## src/rtl/agc_gain_control.sv

```systemverilog
// Closed-loop AGC: scales I/Q by a gain register adapted from windowed |I|+|Q|.
// Optional lock indicator built when AGC_LOCK_DETECT_EN is defined.
module agc_gain_control #(
  parameter int W_IN      = 26,
  parameter int W_MAG     = 27,
  parameter int W_GAIN    = 16,
  parameter int GAIN_FRAC = 12,
  parameter int GAIN_MIN  = 64,
  parameter int GAIN_MAX  = 65535,
  parameter int WIN_LOG2  = 8,
  parameter int MU_SHIFT  = 6
) (
  input  logic                     Clk,
  input  logic                     Rst_n,
  input  logic                     In_valid,
  input  logic signed [W_IN-1:0]   In_i,
  input  logic signed [W_IN-1:0]   In_q,
  input  logic        [W_MAG-1:0]  Mag_in,
  input  logic        [W_MAG-1:0]  Target,
  input  logic                     Freeze,
  input  logic                     Gain_wr,
  input  logic        [W_GAIN-1:0] Gain_wr_data,
  output logic                     Out_valid,
  output logic signed [W_IN-1:0]   Out_i,
  output logic signed [W_IN-1:0]   Out_q,
  output logic        [W_GAIN-1:0] Gain,
  output logic                     Locked
);

  localparam int PW = W_IN + W_GAIN + 1;
  localparam int AW = W_MAG + WIN_LOG2;
  localparam int EW = W_MAG + 1;
  localparam int GW = ((EW > W_GAIN + 1) ? EW : W_GAIN + 1) + 1;

  localparam logic signed [PW:0] RND  = (PW+1)'(1) <<< (GAIN_FRAC - 1);
  localparam logic signed [PW:0] OMAX = ((PW+1)'(1) <<< (W_IN - 1)) - 1;
  localparam logic signed [PW:0] OMIN = -OMAX - 1;
  localparam logic signed [GW-1:0] GMIN = GW'(GAIN_MIN);
  localparam logic signed [GW-1:0] GMAX = GW'(GAIN_MAX);

  typedef enum logic {ACCUM, UPDATE} state_t;

  state_t                 state;
  logic                   v1;
  logic signed [PW-1:0]   p_i;
  logic signed [PW-1:0]   p_q;
  logic [AW-1:0]          acc;
  logic [AW-1:0]          sum;
  logic [WIN_LOG2-1:0]    cnt;
  logic [W_MAG-1:0]       avg_r;
  logic signed [EW-1:0]   err;
  logic signed [GW-1:0]   g;
  logic [W_GAIN-1:0]      g_clamp;

  function automatic logic signed [W_IN-1:0] round_sat(
    input logic signed [PW-1:0] p
  );
    logic signed [PW:0] r;
    r = $signed({p[PW-1], p}) + RND;
    r = r >>> GAIN_FRAC;
    if (r > OMAX)      return OMAX[W_IN-1:0];
    else if (r < OMIN) return OMIN[W_IN-1:0];
    else               return r[W_IN-1:0];
  endfunction

  always_ff @(posedge Clk or negedge Rst_n) begin
    if (!Rst_n) begin
      v1        <= 1'b0;
      p_i       <= '0;
      p_q       <= '0;
      Out_valid <= 1'b0;
      Out_i     <= '0;
      Out_q     <= '0;
    end else begin
      v1        <= In_valid;
      Out_valid <= v1;
      if (In_valid) begin
        p_i <= PW'(In_i) * PW'($signed({1'b0, Gain}));
        p_q <= PW'(In_q) * PW'($signed({1'b0, Gain}));
      end
      if (v1) begin
        Out_i <= round_sat(p_i);
        Out_q <= round_sat(p_q);
      end
    end
  end

  assign sum = acc + AW'(Mag_in);
  assign err = $signed({1'b0, Target}) - $signed({1'b0, avg_r});
  assign g   = $signed(GW'({1'b0, Gain})) + GW'(err >>> MU_SHIFT);

  always_comb begin
    g_clamp = g[W_GAIN-1:0];
    if (g < GMIN)      g_clamp = W_GAIN'(GAIN_MIN);
    else if (g > GMAX) g_clamp = W_GAIN'(GAIN_MAX);
  end

  always_ff @(posedge Clk or negedge Rst_n) begin
    if (!Rst_n) begin
      state <= ACCUM;
      Gain  <= W_GAIN'(1 << GAIN_FRAC);
      acc   <= '0;
      cnt   <= '0;
      avg_r <= '0;
    end else if (Gain_wr) begin
      state <= ACCUM;
      Gain  <= Gain_wr_data;
      acc   <= '0;
      cnt   <= '0;
    end else begin
      unique case (state)
        ACCUM: begin
          if (In_valid) begin
            if (cnt == '1) begin
              avg_r <= W_MAG'(sum >> WIN_LOG2);
              acc   <= '0;
              cnt   <= '0;
              state <= UPDATE;
            end else begin
              acc <= sum;
              cnt <= cnt + 1'b1;
            end
          end
        end
        UPDATE: begin
          if (!Freeze) Gain <= g_clamp;
          // a sample arriving now opens the next window
          if (In_valid) begin
            acc <= AW'(Mag_in);
            cnt <= WIN_LOG2'(1);
          end
          state <= ACCUM;
        end
        default: state <= ACCUM;
      endcase
    end
  end

`ifdef AGC_LOCK_DETECT_EN
  logic [1:0]    lock_cnt;
  logic [1:0]    lock_nxt;
  logic [EW-1:0] abs_err;
  logic          in_tol;

  assign abs_err = err[EW-1] ? EW'(-err) : EW'(err);
  assign in_tol  = abs_err <= EW'(Target >> 4);

  always_comb begin
    lock_nxt = lock_cnt;
    if (Gain_wr)
      lock_nxt = 2'd0;
    else if (state == UPDATE)
      lock_nxt = in_tol ? ((lock_cnt == 2'd3) ? 2'd3 : lock_cnt + 2'd1) : 2'd0;
  end

  always_ff @(posedge Clk or negedge Rst_n) begin
    if (!Rst_n) begin
      lock_cnt <= 2'd0;
      Locked   <= 1'b0;
    end else begin
      lock_cnt <= lock_nxt;
      Locked   <= (lock_nxt == 2'd3);
    end
  end
`else
  assign Locked = 1'b0;
`endif

endmodule
```

## config.mk

```make
export PLATFORM = ihp-sg13g2
export DESIGN_NAME = agc_gain_control
export DESIGN_NICKNAME = d
export VERILOG_FILES = /design/src/rtl/agc_gain_control.sv
export SDC_FILE = /design/constraint.sdc
export NUM_CORES = 2
export LEC_CHECK = 0
export BUFFER_PORTS_ARGS = -buffer_cell sg13g2_buf_4
export CAP_MARGIN = 20
export CORE_ASPECT_RATIO = 1.25
export CORE_MARGIN = 22
export CORE_UTILIZATION = 46
export DETAILED_ROUTE_END_ITERATION = 16
export PLACE_DENSITY = 0.64
export SYNTH_ARGS = -nofsm -noshare
export SYNTH_HDL_FRONTEND = slang
export SYNTH_SLANG_ARGS = --single-unit
```

## constraint.sdc

```tcl
create_clock -name Clk -period 9 [get_ports Clk]
set_clock_uncertainty 0.15 [all_clocks]
set_input_delay 1.8 -clock Clk [delete_from_list [all_inputs] [get_ports Clk]]
set_output_delay 1.8 -clock Clk [all_outputs]
set_load 0.02 [all_outputs]
```

# After elaboration in Yosys (flattened, before gate mapping)
# Index checks and enable logic that the tools add are counted.
word_totals:
  ff_bits: 227
  inputBits: 127
  out_inout_bits: 70
classes:
  add_sub_neg: 6
  multipliers: 2
  order_cmp: 6
  n_eq_ne: 4
  mux: 23
  bitwise: 2
  n_reduce_logical: 4
op_table:
  columns: ["cell", "n"]
  rows:
  - ["2-to-1 mux 35 bit", 4]
  - ["2-to-1 mux 26 bit", 4]
  - ["adder 43 x 13 -> 44 bit (second input constant)", 2]
  - ["multiplier 26 x 17 -> 43 bit", 2]
  - ["2-to-1 mux 16 bit", 5]
  - ["case mux 35 bit (2 select lines)", 1]
  - ["> comparator 32 x 26 -> 1 bit (second input constant)", 2]
  - ["< comparator 32 x 26 -> 1 bit (second input constant)", 2]
  - ["adder 35 x 27 -> 35 bit", 1]
  - ["2-to-1 mux 8 bit", 4]
  - ["subtractor 27 x 27 -> 28 bit", 1]
  - ["adder 17 x 22 -> 23 bit", 1]
  - ["> comparator 23 x 17 -> 1 bit (second input constant)", 1]
  - ["< comparator 23 x 8 -> 1 bit (second input constant)", 1]
  - ["case mux 8 bit (2 select lines)", 1]
  - ["adder 8 x 1 -> 8 bit (second input constant)", 1]
  - ["equality test 8 bit (second input constant)", 1]
  - ["inequality test 3 bit (second input constant)", 2]
  - ["AND reduction 2 bit", 2]
  - ["AND reduction 4 bit", 1]
  - ["2-to-1 mux 1 bit", 3]
  - ["inequality test 2 x 1 -> 1 bit (second input constant)", 1]
  - ["NOT 1 bit", 2]
  - ["case mux 1 bit (2 select lines)", 1]
  - ["nonzero test 2 bit", 1]

# Depth between registers and ports, before layout
depth:
  depth_word: 8
  mapped_depth: 46
  depth_no_buf: 33

# Worst setup path before layout
# No wires, ideal clock.
synth_path:
  path_kind: "input port to flip-flop"
  from: "in In_i[2]"
  to: "reg p_i[39]"
  setup_ps: 122
  t_arrival_ps: 6086
  required_time_ps: 8728
  slack_ps: 2642
  cell_stages: 41
  n_path_buf: 9
  cell_sequence: "buf_8 > and2_2 > buf_8 > xnor2_1 > xnor2_1 > xor2_1 > xnor2_1 > a21o_1 > buf_2 > a21o_1 > buf_4 > a21o_1 > buf_4 > and4_1 > o21ai_1 > a21o_1 > buf_4 > a21o_1 > [5 not listed] > o21ai_1 > and3_2 > a21oi_2 > o21ai_1 > a21o_2 > buf_8 > a21oi_2 > o21ai_1 > a21oi_1 > o21ai_1 > a21oi_2 > o21ai_1 > a21oi_2 > o21ai_1 > a221oi_1 > buf_4 > xor2_1 > mux2_1"
synth_between:
  elab_chain_cells: 1
synth_lines:
  columns: ["item", "line_no", "text"]
  rows:
  - ["start, declared", "16", "input logic signed [W_IN-1:0] In_i,"]
  - ["multiplier 26 x 17 -> 43 bit", "78", "p_i <= PW'(In_i) * PW'($signed({1'b0, Gain}));"]
  - ["end signal, assigned", "78", null]
  - ["end, declared", "45", "logic signed [PW-1:0] p_i;"]
# No other way between the ends.
# A chain may end at the register's enable or synchronous reset.

# Worst setup path after layout
layout_path:
  from: "in In_q[2]"
  to: "reg p_q[41]"
layout_between:
  elab_chain_cells: 1
layout_lines:
  columns: ["item", "line_no", "text"]
  rows:
  - ["start, declared", "17", "input logic signed [W_IN-1:0] In_q,"]
  - ["multiplier 26 x 17 -> 43 bit", "79", "p_q <= PW'(In_q) * PW'($signed({1'b0, Gain}));"]
  - ["end signal, assigned", "79", null]
  - ["end, declared", "46", "logic signed [PW-1:0] p_q;"]
# No other way between the ends.

==> metrics.txt <==
status=complete, no violations; Mapped Area=0.09765 sq mm; min cycle time layout=7.492 ns; Final ANT Viol Nets=0; die area=0.2550 sq mm; max-fanout violation count=0; Synth Register Bits=205; Crit Path Max Fanout=8; # fillers=13720; Worst Tran Pin Value=0.7420 ns; final hold vios=0; Routed Metal2 length=122900 microns; Top FF cell, synth=dfrbpq_1; drt via density=6.446; largest net degree at the start of global routing=9; RSZ-0062 raised after global routing=false; via count=55800; top post-synthesis cells by area=xnor2_1 18%, nand2_1 11%, dfrbpq_1 10%; Clock Tree Buf Depth=3; post-cts sizing count=0; relative slew slack=70.41%; clk sinks=205; area share of the largest cell type after synthesis=18.25%; simple-gate share of the synthesized area=29.69%; fmax=0.1335 GHz; number of max-cap violations=0; die width=456.1 microns; Initial Util=46.12%; Final Setup Violations=0; Slew Limit Fails=0; num ports=197; Critical R2R Launch=Gain[3]; Max stage delay on crit path=0.60 ns; CTS tree=done; multi-input logic area=0.07524 sq mm; Final Cycle Share=83.24%; placer's final routability congestion estimate=0.5286; syn nets=9134; DR top layer=Metal5; yosys warns=1; hold_buf cts=0; number of nets in the layout=8781; Worst-path clk slew=0.03 ns; total length of routed wires=226400 microns; clk root buf=buf_16; crit path launch type=input port; Crit. Startpoint=In_q[2]; largest family of logic cells by synthesized area=simple AND/OR/NAND/NOR gates; WP data arrival=7.50 ns; CP Capture Type=flip-flop; sequential fraction of the synthesis area=10.28%; CTS buffer count=31; hold_sp=avg_r[1]; crit path max-delay cell type=a221oi_1; Req. time, crit path=9.01 ns; post-DR wirelength/cell=26.15 microns; Min-Delay Path Class=reg -> reg; Synth Instances=9007; initial antenna violation count=2; syn_area_per_cell=10.84 sq um; Antenna diodes=0; register area=0.01004 sq mm; GRT Residual Overflow=0; Area Overhead vs Synth=-2.651%; share of cells above drive strength 1=3.027%; Worst Hold Depth=2; Overall Global Routing Usage=11.12%; Port Buffers=195; Die H=559.1 microns; first-pass GRT wire length=345000 microns; post-synthesis cell type count=41; core area=0.2117 sq mm; worst reg-to-reg path cell count=39; CP most frequent cell=o21ai_1; FP Rows=136; First-pass DRT Iterations=5; htree depth=2; DRC Markers=0; worst-skew pair later-pin latency=0.29 ns; final setup TNS=0 ns; sum of net half-perimeters after detailed placement=192500 microns; Synth area leader=xnor2_1; vias in the first global route=50740; setup bufs post-CTS=0; DR iter-0 viols=3556; post-synthesis mux area share=1.208%; Tap Count=0; Metal3 routed WL=87210 microns; Metal4 wire len=16140 microns; kind of critical path=in -> reg; complex-gate fraction of the synthesized area=20.84%; xor/xnor cell area share of the yosys netlist=25.30%
## worst max-delay path, delay by kind of cell
kind	cells	cell delay, ns
AOI/OAI and AO/OA	16	2.49
xor gates and xnor gates	6	1.22
buffers and inverters	4	0.62
and+or+nand+nor	9	1.28
muxes	1	0.10
## routing by layer
layer   vias to the layer above  GRT usage [%]
Metal1                    28430              -
Metal2                    25290          29.97
Metal3                     2067          15.43
Metal4                       19         0.6294
Metal5                        -              0
## stage by stage
step / setup WS (ns) / hold slack [ns] / instances / util, % / cell area (sq um)
after floorplan: 2.642 / 0.04107 / 9007 / - / 97650
after global placement: 1.374 / 0.1240 / 8621 / 44.19 / 93560
after detailed placement: 1.288 / 0.1272 / 8621 / 44.19 / 93560
after CTS: 1.663 / 0.1349 / 8656 / 44.90 / 95070
after global routing: 1.102 / 0.1470 / 8656 / 44.90 / 95070
final: 1.508 / 0.1321 / 8656 / 44.90 / 95070
## registers in the layout, summed over array words and instances (netlist names), 8 cells and up
register  count
acc          35
p_i          32
p_q          32
avg_r        27
Out_i        26
Out_q        26
Gain         16
cnt           8
## synthesized netlist by cell type, types with 8 or more instances
library cell,number
xor2_1,474
nand2_1,1421
buf_1,715
a21o_1,165
nand3b_1,8
buf_4,103
dfrbpq_1,205
a22oi_1,232
nand4_1,91
mux2_1,65
xnor2_1,1228
buf_16,11
nor2b_1,182
and2_1,247
nor2_1,679
and3_1,26
nor4_1,23
buf_8,72
nor3_1,116
nand2b_1,290
or3_1,17
or2_1,221
inv_1,297
buf_2,204
a221oi_1,76
a21oi_1,555
o21ai_1,1028
and4_1,17
nand3_1,202
a21oi_2,18
## final cells by class
cell class                      instances  share of cell area, %
Clock buffer                           33                  1.575
Timing Repair Buffer                  719                  6.978
Inverter                              299                  1.716
Sequential cell                       205                  10.56
Multi-Input combinational cell       7397                  79.15
Clock inverter                          2                0.01336
Tie cell                                1               0.007634
## path summary, 6_finish.rpt
check / to / slack, ns
max in group asynchronous: acc[8] / 5.46
min in group asynchronous: p_i[24] / 1.60
max reg2reg: p_i[40] / 2.17
max: p_q[41] / 1.51
min: avg_r[1] / 0.13
min reg2reg: avg_r[1] / 0.13
## cell families (layout without fill, tap and decap cells)
kind of cell,count (synthesis),in the layout
AND/OR/NAND/NOR,3555,3555
multiplexers,65,65
buffers and inverters,1404,1053
other,1,1
flip-flops,205,205
XOR/XNOR,1702,1702
AO/OA/AOI/OAI,2075,2075
## layout by cell type (no fill, tap or decap), types with 3 or more instances in the layout
cell type  instances
o21ai_1         1028
nor3_1           116
buf_4            195
nand4_1           91
inv_1            298
nor4_1            23
and4_1            17
nand2_1         1421
nor2_1           679
nor2_2             3
a22oi_1          232
xor2_1           474
and3_1            26
a21oi_1          555
inv_2              3
nand3b_1           8
nand2b_1         290
dfrbpq_1         205
and2_1           247
or3_1             17
nor2b_1          182
or2_1            221
xnor2_1         1228
or4_1              3
a21oi_2           18
nand3_1          202
mux2_1            65
buf_16            33
a21o_1           165
a221oi_1          76
buf_1            524
Power is not shown: default switching activity piles up to over one toggle a cycle in this logic, so the estimate is an artifact.
